File: src/rtl/mac_accumulator_pkg.sv
// Shared types and helpers for the product accumulator: FSM state encoding
// and the width function used to size the term counter.
package mac_accumulator_pkg;

   typedef enum logic [1:0] {
      IDLE  = 2'd0,
      ACCUM = 2'd1,
      HOLD  = 2'd2
   } state_t;

   // Bits needed to represent values 0 .. value-1; callers pass TERMS+1
   function automatic int clog2(input int value);
      int result;
      int remaining;
      result    = 0;
      remaining = value - 1;
      while (remaining > 0) begin
         result++;
         remaining = remaining >> 1;
      end
      return result;
   endfunction

endpackage

File: src/rtl/mac_accumulator_if.sv
// Product-in / sum-out handshake bundle between the multiplier stream,
// the accumulator and the result consumer.
interface mac_accumulator_if
   import mac_accumulator_pkg::*;
#(
   parameter int M     = 4,
   parameter int N     = 4,
   parameter int TERMS = 4,
   parameter int ACC_W = 10
);
   localparam int CNT_W = clog2(TERMS + 1);

   logic [M+N-1:0]   prod_in;
   logic             prod_valid;
   logic             prod_ready;
   logic             clr;
   logic [ACC_W-1:0] sum_out;
   logic             sum_valid;
   logic             sum_ready;
   logic             ovf;
   logic [CNT_W-1:0] term_cnt;

   modport master (
      output prod_in, prod_valid, clr, sum_ready,
      input  prod_ready, sum_out, sum_valid, ovf, term_cnt
   );

   modport slave (
      input  prod_in, prod_valid, clr, sum_ready,
      output prod_ready, sum_out, sum_valid, ovf, term_cnt
   );
endinterface

File: src/rtl/mac_accumulator_acc_adder.sv
// Accumulator register with a W-bit adder; either loads the addend (first
// term) or adds it to the running value, and exposes the carry out.
module acc_adder #(
   parameter int W = 10
) (
   input  logic         clk,
   input  logic         rst_n,
   input  logic         clear,
   input  logic         en,
   input  logic         load,
   input  logic [W-1:0] addend,
   output logic [W-1:0] sum_next,
   output logic         carry
);
   logic [W-1:0] acc;
   logic [W:0]   full_sum;

   assign full_sum          = load ? {1'b0, addend} : ({1'b0, acc} + {1'b0, addend});
   assign {carry, sum_next} = full_sum;

   always_ff @(posedge clk or negedge rst_n) begin
      if (!rst_n) begin
         acc <= '0;
      end else if (clear) begin
         acc <= '0;
      end else if (en) begin
         acc <= sum_next;
      end
   end
endmodule

File: src/rtl/mac_accumulator.sv
// Sums TERMS consecutive products into one result and holds it on the
// output handshake until the consumer takes it.
module mac_accumulator
   import mac_accumulator_pkg::*;
#(
   parameter int M     = 4,
   parameter int N     = 4,
   parameter int TERMS = 4,
   parameter int ACC_W = 10
) (
   input logic            clk,
   input logic            rst_n,
   mac_accumulator_if.slave bus
);
   localparam int CNT_W = clog2(TERMS + 1);

   state_t           state;
   state_t           next_state;
   logic [CNT_W-1:0] term_cnt;
   logic [CNT_W-1:0] term_cnt_next;
   logic [CNT_W-1:0] cnt_inc;
   logic [ACC_W-1:0] sum_out;
   logic [ACC_W-1:0] sum_out_next;
   logic [ACC_W-1:0] addend;
   logic [ACC_W-1:0] acc_next;
   logic             sum_valid;
   logic             sum_valid_next;
   logic             ovf;
   logic             ovf_next;
   logic             carry;
   logic             accept;
   logic             release_sum;
   logic             last_term;

   // A product offered alongside clr still handshakes but is thrown away
   assign bus.prod_ready = rst_n && (state != HOLD);
   assign accept         = bus.prod_valid && bus.prod_ready && !bus.clr;
   assign release_sum    = (state == HOLD) && bus.sum_ready;
   assign addend         = ACC_W'(bus.prod_in);
   assign cnt_inc        = term_cnt + CNT_W'(1);
   assign last_term      = (state == IDLE) ? (TERMS == 1) : (cnt_inc == CNT_W'(TERMS));

   acc_adder #(.W(ACC_W)) u_acc_adder (
      .clk      (clk),
      .rst_n    (rst_n),
      .clear    (bus.clr || release_sum),
      .en       (accept),
      .load     (state == IDLE),
      .addend   (addend),
      .sum_next (acc_next),
      .carry    (carry)
   );

   always_ff @(posedge clk or negedge rst_n) begin
      if (!rst_n) begin
         state     <= IDLE;
         term_cnt  <= '0;
         sum_out   <= '0;
         sum_valid <= 1'b0;
         ovf       <= 1'b0;
      end else begin
         state     <= next_state;
         term_cnt  <= term_cnt_next;
         sum_out   <= sum_out_next;
         sum_valid <= sum_valid_next;
         ovf       <= ovf_next;
      end
   end

   always_comb begin
      next_state     = state;
      term_cnt_next  = term_cnt;
      sum_out_next   = sum_out;
      sum_valid_next = sum_valid;
      ovf_next       = ovf;

      if (bus.clr) begin
         next_state     = IDLE;
         term_cnt_next  = '0;
         sum_valid_next = 1'b0;
         ovf_next       = 1'b0;
      end else begin
         case (state)
            IDLE: begin
               if (accept) begin
                  term_cnt_next = CNT_W'(1);
                  ovf_next      = 1'b0;
                  next_state    = ACCUM;
                  if (last_term) begin
                     sum_out_next   = acc_next;
                     sum_valid_next = 1'b1;
                     next_state     = HOLD;
                  end
               end
            end
            ACCUM: begin
               if (accept) begin
                  term_cnt_next = cnt_inc;
                  ovf_next      = ovf || carry;
                  if (last_term) begin
                     sum_out_next   = acc_next;
                     sum_valid_next = 1'b1;
                     next_state     = HOLD;
                  end
               end
            end
            HOLD: begin
               if (bus.sum_ready) begin
                  sum_valid_next = 1'b0;
                  term_cnt_next  = '0;
                  next_state     = IDLE;
               end
            end
            default: begin
               next_state = IDLE;
            end
         endcase
      end
   end

   assign bus.sum_out   = sum_out;
   assign bus.sum_valid = sum_valid;
   assign bus.ovf       = ovf;
   assign bus.term_cnt  = term_cnt;
endmodule

File: src/flat_wrapper.sv
// flat-port wrapper written by rule: the top's interface ports become plain ports
module mac_accumulator_flat import mac_accumulator_pkg::*;
#(
   parameter int M     = 4,
   parameter int N     = 4,
   parameter int TERMS = 4,
   parameter int ACC_W = 10
)
  (clk, rst_n, bus_prod_in, bus_prod_valid, bus_clr, bus_sum_ready, bus_prod_ready, bus_sum_out, bus_sum_valid, bus_ovf, bus_term_cnt);
  mac_accumulator_if #(.M(M), .N(N), .TERMS(TERMS), .ACC_W(ACC_W)) bus_i ();
  input logic clk;
  input logic rst_n;
  input wire logic [$bits(bus_i.prod_in)-1:0] bus_prod_in;
  input wire logic [$bits(bus_i.prod_valid)-1:0] bus_prod_valid;
  input wire logic [$bits(bus_i.clr)-1:0] bus_clr;
  input wire logic [$bits(bus_i.sum_ready)-1:0] bus_sum_ready;
  output wire logic [$bits(bus_i.prod_ready)-1:0] bus_prod_ready;
  output wire logic [$bits(bus_i.sum_out)-1:0] bus_sum_out;
  output wire logic [$bits(bus_i.sum_valid)-1:0] bus_sum_valid;
  output wire logic [$bits(bus_i.ovf)-1:0] bus_ovf;
  output wire logic [$bits(bus_i.term_cnt)-1:0] bus_term_cnt;
  assign bus_i.prod_in = bus_prod_in;
  assign bus_i.prod_valid = bus_prod_valid;
  assign bus_i.clr = bus_clr;
  assign bus_i.sum_ready = bus_sum_ready;
  assign bus_prod_ready = bus_i.prod_ready;
  assign bus_sum_out = bus_i.sum_out;
  assign bus_sum_valid = bus_i.sum_valid;
  assign bus_ovf = bus_i.ovf;
  assign bus_term_cnt = bus_i.term_cnt;
  mac_accumulator #(.M(M), .N(N), .TERMS(TERMS), .ACC_W(ACC_W)) u_core (.clk(clk), .rst_n(rst_n), .bus(bus_i));
endmodule
File: config.mk
export PLATFORM = asap7
export DESIGN_NAME = mac_accumulator_flat
export DESIGN_NICKNAME = d
export VERILOG_FILES = /design/src/rtl/mac_accumulator_pkg.sv /design/src/rtl/mac_accumulator_if.sv /design/src/rtl/mac_accumulator_acc_adder.sv /design/src/rtl/mac_accumulator.sv /design/src/flat_wrapper.sv
export SDC_FILE = /design/constraint.sdc
export NUM_CORES = 1
export LEC_CHECK = 0
export ABC_AREA = 1
export BUFFER_PORTS_ARGS = -buffer_cell BUFx2_ASAP7_75t_R
export CAP_MARGIN = 20
export CELL_PAD_IN_SITES_DETAIL_PLACEMENT = 1
export CELL_PAD_IN_SITES_GLOBAL_PLACEMENT = 1
export CORE_MARGIN = 1
export CORE_UTILIZATION = 35
export CORNER = BC
export CTS_CLUSTER_SIZE = 40
export DETAILED_ROUTE_END_ITERATION = 12
export GPL_TIMING_DRIVEN = 0
export PLACE_DENSITY_LB_ADDON = 0.1
export SYNTH_ARGS = -nofsm -noshare
export SYNTH_HDL_FRONTEND = slang
export SYNTH_SLANG_ARGS = --single-unit
export TNS_END_PERCENT = 100
File: constraint.sdc
# times in ps, capacitances in fF
create_clock -name clk -period 255 [get_ports clk]
set_input_delay 25.5 -clock clk [delete_from_list [all_inputs] [get_ports clk]]
set_output_delay 25.5 -clock clk [all_outputs]
set_load 1 [all_outputs]
==> metrics.md, run 1 <==
| Metric | Value |
|---|---|
| Status | `finished clean` |
| Worst vdd ir | `0.00235 V` |
| Root Buffer | `BUFx2` |
| CTS sink cnt | `27` |
| Synthesis-to-finish area growth | `18.4%` |
| Hold Crit Class | `in2async` |
| DRT M2 WL | `226 um` |
| WS Path Type | `reg2reg` |
| Fin crit share | `0.888` |
| Post-CTS resize count | `0` |
| Reg power frac | `0.366` |
| RR Endpoint | `u_core.u_acc_adder.acc[9]$_DFFE_PN0P_` |
| Total GRT Usage | `0.0575` |
| TritonCTS clock tree | `done` |
| M3 Wirelength | `284 um` |
| Sw frac | `0.430` |
| First-pass GRT wire length | `933 um` |
| Total chip power | `415 uW` |
| Fin nets | `311` |
| Pleak | `17.8 nW` |
| Pre-CTS setup slack | `20.0 ps` |
| Initial DRC Count | `30` |
| HPWL Detailed | `456 um` |
| Die Height | `11.2 um` |
| Routed len/inst | `1.53 um` |
| Post-Syn Instances | `237` |
| Power Internal | `236 uW` |
| Crit Path Max Fanout | `4` |
| Largest net degree at the start of global routing | `30` |
| Syn Std Cell Area | `29.7 um^2` |
| Most frequent cells in the layout | `INVx1, BUFx2, NOR2x1` |
| Port bufs | `28` |
| Number of global-route vias before repair | `2064` |
| M4 Wirelength | `29 um` |
| PwrDens | `11800 nW/um^2` |
| Worst slew pin tran | `108 ps` |
| FF-to-FF path depth | `10` |
| Worst-case clock buffer depth | `2` |
| RSZ-0062 raised after global routing | `no` |
| Final Hold Viols | `0` |
| Share of cells above drive strength 1 | `0.264` |
| Max-cap violations | `0` |
| Antenna cells | `0` |
| Comb pwr share | `0.471` |
| Placed insts | `357` |
| Buf/Inv on CP | `1` |
| Crit path time final | `226 ps` |
| Die Span X | `11.2 um` |
| Die area | `126 um^2` |
| Routed vias/inst | `5.54` |
| Syn Area/Cell | `0.125 um^2` |
| Clock slew at reported path FFs | `33 ps` |
| Reg-to-Reg Start | `u_core.u_acc_adder.acc[0]$_DFFE_PN0P_` |
| Residual DRC | `0` |
| Register area share after synthesis | `0.344` |
| Final Skew | `3.81 ps` |
| Worst EP arrival | `250 ps` |
| Critical-path cell list | `NOR2x1, FAx1, INVx1, NAND3x1, AOI21x1, NAND2x1, AOI21x1, AOI21x1, NAND2x1, OAI21x1` |
| NetSw | `179 uW` |
| Final cell count without fillers | `362` |
| Num CTS Buffers | `3` |
| Sum Neg Setup Slack | `0 ps` |
| Clk network pwr share | `0.163` |
| IO Pins | `29` |
| # hold bufs at CTS | `1` |
| Row Count | `33` |
| Pre-Repair DR Iteration Count | `2` |
| Yosys reg bits | `27` |
| Crit path top cell by count | `AOI21x1` |
| Setup crit start kind | `flip-flop` |
| GRT overflow | `0` |
| H-tree lvl count | `1` |
| ANT nets after route | `0` |
| Distinct cell type count after synthesis | `33` |
| Vias | `2004` |
| Total Wirelength | `553 um` |
| Worst-Skew Late Latency | `38 ps` |
| R2R setup slack | `29 ps` |
| Max Fclk | `4420 MHz` |
| CP max-delay cell | `DFFASRHQNx1` |
| WHS | `3.15 ps` |
| Worst setup EP type | `flip-flop` |
| Family with the most delay on the worst path | `simple AND/OR/NAND/NOR gates` |
| Post-CTS setup repair buffer count | `0` |
| Max Slew Vio Count | `0` |
| Crit path largest cell delay | `58 ps` |
| Starting Density | `0.364` |
| CORE AREA | `81.8 um^2` |
| Worst rel slew slack | `0.663` |
| Placer congestion estimate | `0.513` |
| # setup viols final | `0` |
| Final WS setup | `28.7 ps` |
| Syn. warnings | `1` |
| Fill cells | `574` |
| Critical path required time | `279 ps` |
| Commonest non-fill, non-tap cell in the layout | `INVx1` |
## worst reg2reg max path: cells and delay by family (launching register included)
| kind | cells | stage delay [ps] |
|---|---|---|
| AOI/OAI and AO/OA | 4 | 54 |
| adders and majority gates | 1 | 19 |
| buffers and inverters | 1 | 13 |
| DFF | 1 | 58 |
| and+or+nand+nor | 4 | 68 |
## power by group through the flow
| stage | Combinational (mW) | Clock [mW] | Sequential, mW |
|---|---|---|---|
| after CTS | 0.199 | 0.0702 | 0.152 |
| after global routing | 0.208 | 0.0739 | 0.154 |
| after floorplan | 0.155 | 0 | 0.154 |
| after global placement | 0.196 | 0 | 0.156 |
| final | 0.196 | 0.0676 | 0.152 |
| after detailed placement | 0.198 | 0 | 0.156 |
## worst max path at each step
stage,from,endpoint,slack (ps),cells past startpoint
floorplan,u_core.u_acc_adder.acc[0]$_DFFE_PN0P_,u_core.u_acc_adder.acc[9]$_DFFE_PN0P_,48,10
global placement,rst_n,u_core.u_acc_adder.acc[7]$_DFFE_PN0P_,20,8
detailed placement,rst_n,u_core.u_acc_adder.acc[7]$_DFFE_PN0P_,20,8
CTS,u_core.u_acc_adder.acc[0]$_DFFE_PN0P_,u_core.u_acc_adder.acc[9]$_DFFE_PN0P_,29,10
global route,u_core.u_acc_adder.acc[0]$_DFFE_PN0P_,u_core.u_acc_adder.acc[9]$_DFFE_PN0P_,20,10
finish,u_core.u_acc_adder.acc[0]$_DFFE_PN0P_,u_core.u_acc_adder.acc[9]$_DFFE_PN0P_,29,10
## metrics by stage
| step | cell area (um^2) | utilization |
|---|---|---|
| final | 35.2 | 0.430 |
| after global routing | 35.2 | 0.430 |
| after CTS | 35.2 | 0.430 |
| after detailed placement | 34.8 | 0.426 |
| after global placement | 34.8 | 0.426 |
| after floorplan | 30.9 | - |
## routing by layer
metal  GRT usage  vias up  part of all wire
M2         0.122     1108              0.41
M5        0.0111        0             0.022
M1             -      832                 -
M3         0.127       47              0.51
M4        0.0171       17             0.052
M6             0        0                 0
M7             0        -                 0
## area by class of cell
cell class | count | area (um^2) | share of cell area
flip-flops and latches | 27 | 10.2 | 0.291
well taps | 66 | 1.92 | 0.0547
plain buffers | 4 | 0.423 | 0.0120
repair buffers | 29 | 2.11 | 0.0600
clock buffers | 4 | 0.292 | 0.00828
tie cells | 27 | 1.18 | 0.0335
multi-input cells | 157 | 16.8 | 0.476
inverters | 48 | 2.29 | 0.0650
## Yosys cell counts (all sizes together)
cell type | count | share of area
AND2 | 4 | 0.014
AND3 | 8 | 0.024
AO21 | 19 | 0.056
AO22 | 1 | 0.0044
AOI21 | 19 | 0.075
AOI211 | 1 | 0.0059
AOI22 | 1 | 0.0049
BUF | 4 | 0.014
DFFASRHQN | 27 | 0.34
FA | 1 | 0.0069
INV | 48 | 0.077
MAJ | 1 | 0.0044
NAND2 | 25 | 0.077
NAND3 | 3 | 0.016
NOR2 | 39 | 0.13
OA21 | 2 | 0.0069
OA211 | 2 | 0.0078
OAI21 | 14 | 0.055
OAI22 | 5 | 0.025
OR2 | 5 | 0.015
OR4 | 1 | 0.0034
TIEHI | 1 | 0.0015
XNOR2 | 3 | 0.016
XOR2 | 3 | 0.017
## flip-flops by register name, indices dropped and copies added, names as in the netlist
| signal | flops |
|---|---|
| u_core.state | 2 |
| u_core.u_acc_adder.acc | 10 |
| u_core.bus.term_cnt | 3 |
| u_core.bus.ovf | 1 |
| u_core.bus.sum_out | 10 |
| u_core.bus.sum_valid | 1 |
## cell families (layout without fill, tap and decap cells)
group	Yosys count	after routing	synth area share
other	1	27	0.00147
XOR/XNOR	6	6	0.0328
adder cells (fa/ha/maj)	2	2	0.0113
AND/OR/NAND/NOR	85	85	0.279
buffers and inverters	52	85	0.0912
flip-flops	27	27	0.344
AO/OA/AOI/OAI	64	64	0.240
No activity file was read; power rests on OpenSTA's default activity.
==> inputs of run 2 (changes only) <==
--- a/config.mk
+++ b/config.mk
@@ -6,7 +6,7 @@
 export NUM_CORES = 1
 export LEC_CHECK = 0
 export ABC_AREA = 1
-export BUFFER_PORTS_ARGS = -buffer_cell BUFx2_ASAP7_75t_R
+export BUFFER_PORTS_ARGS = -buffer_cell BUFx3_ASAP7_75t_R
 export CAP_MARGIN = 20
 export CELL_PAD_IN_SITES_DETAIL_PLACEMENT = 1
 export CELL_PAD_IN_SITES_GLOBAL_PLACEMENT = 1
@@ -19,5 +19,7 @@
 export PLACE_DENSITY_LB_ADDON = 0.1
 export SYNTH_ARGS = -nofsm -noshare
 export SYNTH_HDL_FRONTEND = slang
+export SYNTH_HIERARCHICAL = 1
+export SYNTH_MINIMUM_KEEP_SIZE = 0
 export SYNTH_SLANG_ARGS = --single-unit
 export TNS_END_PERCENT = 100
==> run 2 against run 1 <==
Compared with the run above: clock-buffer cell count unchanged; non-clock buffer count increased by 2; critical path depth is the same; global-route usage increased by 0.19 points; utilization rose by 0.30 points; synthesized cell count increased by 14%; sequential share of layout area shrank 3.2 points; critical endpoint is now u_core/bus.sum_out[6]$_DFFE_PN0P_.
==> metrics.md, run 2 <==
| Metric | Value |
|---|---|
| Commonest non-fill, non-tap cell in the layout | `INVx1` |
| H-tree lvl count | `1` |
| Synthesis-to-finish area growth | `19.7%` |
| Share of cells above drive strength 1 | `0.269` |
| Number of global-route vias before repair | `2253` |
| Antenna cells | `0` |
| Largest net degree at the start of global routing | `30` |
| GRT overflow | `0` |
| Sum Neg Setup Slack | `0 ps` |
| HPWL Detailed | `506 um` |
| Comb pwr share | `0.488` |
| Placer congestion estimate | `0.506` |
| Vias | `2183` |
| PwrDens | `10800 nW/um^2` |
| Top cells by count, synth | `INVx1, NAND2x1, DFFASRHQNx1` |
| Status | `finished clean` |
| Fin nets | `350` |
| Final WS setup | `24.0 ps` |
| Critical path required time | `283 ps` |
| Worst rel slew slack | `0.773` |
| Worst-case clock buffer depth | `2` |
| Crit Path Max Fanout | `4` |
| Hold Crit Endpoint | `u_core/bus.ovf$_DFFE_PN0P_` |
| Initial DRC Count | `32` |
| Syn Area/Cell | `0.123 um^2` |
| CP max-delay cell | `DFFASRHQNx1` |
| Total chip power | `429 uW` |
| Total GRT Usage | `0.0593` |
| Worst slew pin tran | `72.7 ps` |
| Max Slew Vio Count | `0` |
| Port bufs | `28` |
| Pre-Repair DR Iteration Count | `2` |
| Hold Crit Start | `bus_clr` |
| Most frequent cells in the layout | `INVx1, BUFx3, NAND2x1` |
| Top-area cell type share of the netlist area | `0.309` |
| M4 Wirelength | `22 um` |
| Post-synth top area cell | `DFFASRHQNx1` |
| Power Internal | `246 uW` |
| Setup crit start kind | `flip-flop` |
| Worst setup path startpoint | `u_core/u_acc_adder/acc[0]$_DFFE_PN0P_` |
| Die area | `137 um^2` |
| Routed vias/inst | `5.39` |
| Starting Density | `0.362` |
| Post-CTS resize count | `0` |
| Placed insts | `398` |
| Worst vdd ir | `0.00340 V` |
| Total Wirelength | `628 um` |
| Post-CTS setup repair buffer count | `0` |
| Final Util | `0.434` |
| Max Fclk | `4330 MHz` |
| Worst hold stages | `3` |
| Reg-to-Reg Start | `u_core/u_acc_adder/acc[0]$_DFFE_PN0P_` |
| Clock slew at reported path FFs | `36 ps` |
| Top Layer Used | `M5` |
| Distinct cell type count after synthesis | `32` |
| RSZ-0062 raised after global routing | `no` |
| Routed len/inst | `1.55 um` |
| # setup viols final | `0` |
| Max-cap violations | `0` |
| ANT nets after route | `0` |
| Worst-Skew Late Latency | `39 ps` |
| Die Height | `11.7 um` |
| Crit path time final | `231 ps` |
| R2R setup slack | `24 ps` |
| Num CTS Buffers | `3` |
| Clk network pwr share | `0.222` |
| IO Pins | `29` |
| Crit path largest cell delay | `59 ps` |
| Worst EP arrival | `259 ps` |
| M3 Wirelength | `321 um` |
| TritonCTS clock tree | `done` |
| Final Hold Viols | `0` |
| CORE AREA | `91.3 um^2` |
| Root Buffer | `BUFx2` |
| Final cell count without fillers | `405` |
| Crit path top cell by count | `INVx1` |
| Row Count | `35` |
| Residual DRC | `0` |
| Pleak | `22.0 nW` |
| Sw frac | `0.427` |
| FF-to-FF path depth | `10` |
| Critical path depth | `10` |
| # hold bufs at CTS | `3` |
| Largest regs | `u_core/bus.sum_out (10), u_core/u_acc_adder/acc (10), u_core/bus.term_cnt (3)` |
| Pre-CTS setup slack | `26.7 ps` |
| RR Endpoint | `u_core/bus.sum_out[6]$_DFFE_PN0P_` |
| Buf/Inv on CP | `3` |
| Largest cells by area after synthesis | `DFFASRHQNx1, OAI21x1, INVx1` |
| Die Span X | `11.7 um` |
| Fin crit share | `0.906` |
| Final Skew | `3.57 ps` |
| Ys flop type | `DFFASRHQNx1` |
| Syn Std Cell Area | `33.1 um^2` |
| DRT M2 WL | `272 um` |
| Yosys reg bits | `27` |
| NetSw | `183 uW` |
| Post-Syn Instances | `269` |
| Hold Crit Class | `in2reg` |
| Register area share after synthesis | `0.309` |
| Synth async-reset ratio | `1.00` |
| Worst setup EP type | `flip-flop` |
| WS Path Type | `reg2reg` |
| Critical-path cell list | `NOR2x1, FAx1, INVx1, NAND3x1, NAND2x1, XOR2x2, AOI21x1, INVx1, INVx1, OAI21x1` |
| First-pass GRT wire length | `1050 um` |
| Reg power frac | `0.290` |
| CTS sink cnt | `27` |
| Family with the most delay on the worst path | `flip-flops` |
| Top-count cell post-synth | `INVx1` |
| Syn. warnings | `34` |
## run 2: area by class of cell
type / instances / area, um^2
tie cells: 34 / 1.49
inverters: 67 / 3.00
multi-input cells: 168 / 19.2
clock buffers: 4 / 0.452
flip-flops and latches: 27 / 10.2
plain buffers: 4 / 0.510
repair buffers: 31 / 2.67
well taps: 70 / 2.04
fillers: 633 / 51.7
## run 2: power groups by stage
stage / registers, mW / clock network [mW] / logic, mW
6_report: 0.124 / 0.0952 / 0.209
5_1_grt: 0.125 / 0.0999 / 0.221
4_1_cts: 0.125 / 0.0969 / 0.212
3_5_place_dp: 0.128 / 0 / 0.210
3_3_place_gp: 0.128 / 0 / 0.210
2_1_floorplan: 0.127 / 0 / 0.171
## run 2: worst reg2reg max path, stage by stage (launching register included)
cell         delay [ps]
DFFASRHQNx1          59
NOR2x1               18
FAx1                 36
INVx1                15
NAND3x1              21
NAND2x1              10
XOR2x2               25
AOI21x1              11
INVx1                10
INVx1                 8
OAI21x1               9
## run 2: metrics by stage
step | hold WS [ps] | area [um^2]
floorplan | 8.60 | 34.4
global placement | 35.5 | 38.9
detailed placement | 34.2 | 38.9
CTS | 3.95 | 39.6
global route | 3.24 | 39.6
finish | 4.27 | 39.6
## run 2: logic make-up after synthesis
family,Yosys count,share of synthesized area
flip-flops,27,0.309
other,3,0.00397
XOR/XNOR,17,0.0842
adder cells (fa/ha/maj),1,0.00617
buffers and inverters,71,0.106
AO/OA/AOI/OAI,67,0.234
AND/OR/NAND/NOR,83,0.256
## run 2: layer usage
| metal | global-route usage | vias to the layer above |
|---|---|---|
| M1 | - | 906 |
| M2 | 0.135 | 1216 |
| M3 | 0.127 | 47 |
| M4 | 0.0153 | 14 |
| M5 | 0.00913 | 0 |
| M6 | 0 | 0 |
| M7 | 0 | - |
## run 2: worst max path at each step
| stage | end | slack, ps |
|---|---|---|
| 2_1_floorplan | u_core/bus.sum_out[6]$_DFFE_PN0P_ | 44 |
| 3_3_place_gp | u_core/bus.sum_out[6]$_DFFE_PN0P_ | 27 |
| 3_5_place_dp | u_core/bus.sum_out[6]$_DFFE_PN0P_ | 27 |
| 4_1_cts | u_core/bus.sum_out[6]$_DFFE_PN0P_ | 22 |
| 5_1_grt | u_core/bus.sum_out[6]$_DFFE_PN0P_ | 16 |
| 6_report | u_core/bus.sum_out[6]$_DFFE_PN0P_ | 24 |
==> inputs of run 3 (changes only) <==
==> constraint.sdc (replaced) <==
# times in ps, capacitances in fF
create_clock -name clk -period 255 [get_ports clk]
set_input_delay 51 -clock clk [delete_from_list [all_inputs] [get_ports clk]]
set_output_delay 51 -clock clk [all_outputs]
set_load 1 [all_outputs]
==> run 3 against run 2 <==
Compared with the run above: worst hold slack improved by 9.0 ps; maximum frequency barely moved; via count fell by 1.3%; non-clock buffer count fell by 3; wire length fell by 0.48%; utilization fell by 0.24 points; total power fell by 0.27%; design area fell by 0.55%; first-iteration DRC count fell by 22%.
==> metrics.md, run 3 (same netlist as run 2, synthesis figures left out) <==
| Metric | Value |
|---|---|
| Status | `finished clean` |
| TritonCTS clock tree | `done` |
| Worst rel slew slack | `0.771` |
| GR peak layer | `M2` |
| Fill cells | `630` |
| Critical-path cell list | `NOR2x1, FAx1, INVx1, NAND3x1, NAND2x1, XOR2x2, AOI21x1, INVx1, INVx1, OAI21x1` |
| DRT M2 WL | `271 um` |
| Routed len/inst | `1.55 um` |
| Commonest non-fill, non-tap cell in the layout | `INVx1` |
| Max Fclk | `4330 MHz` |
| Num CTS Buffers | `3` |
| Total GRT Usage | `0.0593` |
| Row Count | `35` |
| Die area | `137 um^2` |
| Initial DRC Count | `25` |
| # hold bufs at CTS | `0` |
| Antenna cells | `0` |
| Worst setup EP type | `flip-flop` |
| M3 Resource Use GR | `0.127` |
| Root Buffer | `BUFx2` |
| Port bufs | `28` |
| M2 usage | `0.135` |
| Share of cells above drive strength 1 | `0.262` |
| Post-CTS resize count | `0` |
| Worst slew pin tran | `73.1 ps` |
| Vias | `2155` |
| Routed vias/inst | `5.36` |
| CP max-delay cell | `DFFASRHQNx1` |
| Largest regs | `u_core/bus.sum_out (10), u_core/u_acc_adder/acc (10), u_core/bus.term_cnt (3)` |
| Final Skew | `3.60 ps` |
| M4 Wirelength | `23 um` |
| Max-cap violations | `0` |
| Post-CTS setup repair buffer count | `0` |
| Family with the most delay on the worst path | `flip-flops` |
| M4 Use GR | `0.0153` |
| PwrDens | `10900 nW/um^2` |
| ANT nets after route | `0` |
| Die Span X | `11.7 um` |
| FF/Latch Area | `10.2 um^2` |
| R2R setup slack | `24 ps` |
| Buf/Inv on CP | `3` |
| Largest net degree at the start of global routing | `30` |
| Residual DRC | `0` |
| CORE AREA | `91.3 um^2` |
| Worst-case clock buffer depth | `2` |
| Worst vdd ir | `0.00340 V` |
| Max Slew Vio Count | `0` |
| HPWL Detailed | `506 um` |
| CTS sink cnt | `27` |
| Placer congestion estimate | `0.506` |
| H-tree lvl count | `1` |
| Hold Crit Class | `in2async` |
| Number of global-route vias before repair | `2244` |
| Pre-Repair DR Iteration Count | `3` |
| WS Path Type | `reg2reg` |
| Crit path top cell by count | `INVx1` |
| Worst EP arrival | `259 ps` |
| Crit path largest cell delay | `59 ps` |
| Total Wirelength | `625 um` |
| RSZ-0062 raised after global routing | `no` |
| # setup viols final | `0` |
| Sum Neg Setup Slack | `0 ps` |
| Crit path time final | `231 ps` |
| Pleak | `21.9 nW` |
| M3 Wirelength | `319 um` |
| Setup crit start kind | `flip-flop` |
| Critical path required time | `283 ps` |
| WHS | `13.3 ps` |
| Final Util | `0.431` |
| GRT overflow | `0` |
| First-pass GRT wire length | `1050 um` |
| IO Pins | `29` |
| Clock slew at reported path FFs | `36 ps` |
| Die Height | `11.7 um` |
| Worst-Skew Late Latency | `39 ps` |
| Fin crit share | `0.906` |
| Footprint of the multi-input gates | `19.2 um^2` |
| Most frequent cells in the layout | `INVx1, BUFx3, NAND2x1` |
| Fin nets | `347` |
| Synthesis-to-finish area growth | `19.0%` |
| Starting Density | `0.362` |
| Final Hold Viols | `0` |
| Crit Path Max Fanout | `4` |
run 3: changes by cell type in the layout (fill, tap and decap cells not counted):
cell	before	now
BUFx2	7	4
run 3: per-stage QoR:
| stage | instance area (um^2) | setup WS [ps] | power (mW) | cells |
|---|---|---|---|---|
| after floorplan | 34.4 | 40.5 | 0.298 | 300 |
| after global placement | 38.9 | 10.2 | 0.337 | 398 |
| after detailed placement | 38.9 | 10.1 | 0.338 | 398 |
| after CTS | 39.4 | 22.5 | 0.432 | 402 |
| after global routing | 39.4 | 15.5 | 0.446 | 402 |
| final | 39.4 | 23.9 | 0.428 | 402 |
run 3: final timing paths:
path | from | cells after the start | to
max | u_core/u_acc_adder/acc[0]$_DFFE_PN0P_ | 10 | u_core/bus.sum_out[6]$_DFFE_PN0P_
min | rst_n | 1 | u_core/bus.term_cnt[1]$_DFFE_PN0P_
max reg2reg | u_core/u_acc_adder/acc[0]$_DFFE_PN0P_ | 10 | u_core/bus.sum_out[6]$_DFFE_PN0P_
min reg2reg | u_core/bus.ovf$_DFFE_PN0P_ | 1 | u_core/bus.ovf$_DFFE_PN0P_
max in group asynchronous | rst_n | 1 | u_core/bus.sum_out[2]$_DFFE_PN0P_
min in group clk | bus_clr | 3 | u_core/bus.ovf$_DFFE_PN0P_
run 3: area by class of cell:
type                    instances  area share
multi-input cells             168       0.488
flip-flops and latches         27       0.260
inverters                      67      0.0763
repair buffers                 28      0.0622
well taps                      70      0.0518
tie cells                      34      0.0378
plain buffers                   4      0.0130
clock buffers                   4      0.0115
run 3: power by group:
part	switching (mW)	leakage (nW)	total [mW]	internal (mW)
Combinational	0.122	18.8	0.208	0.0863
Sequential	0.00878	2.76	0.124	0.116
Clock	0.0521	0.359	0.0952	0.0431
run 3: layer usage:
layer  vias to the layer above  share of wire
M3                          45           0.51
M2                        1196           0.43
M5                           0          0.018
M7                           -              0
M1                         900              -
M6                           0              0
M4                          14          0.037
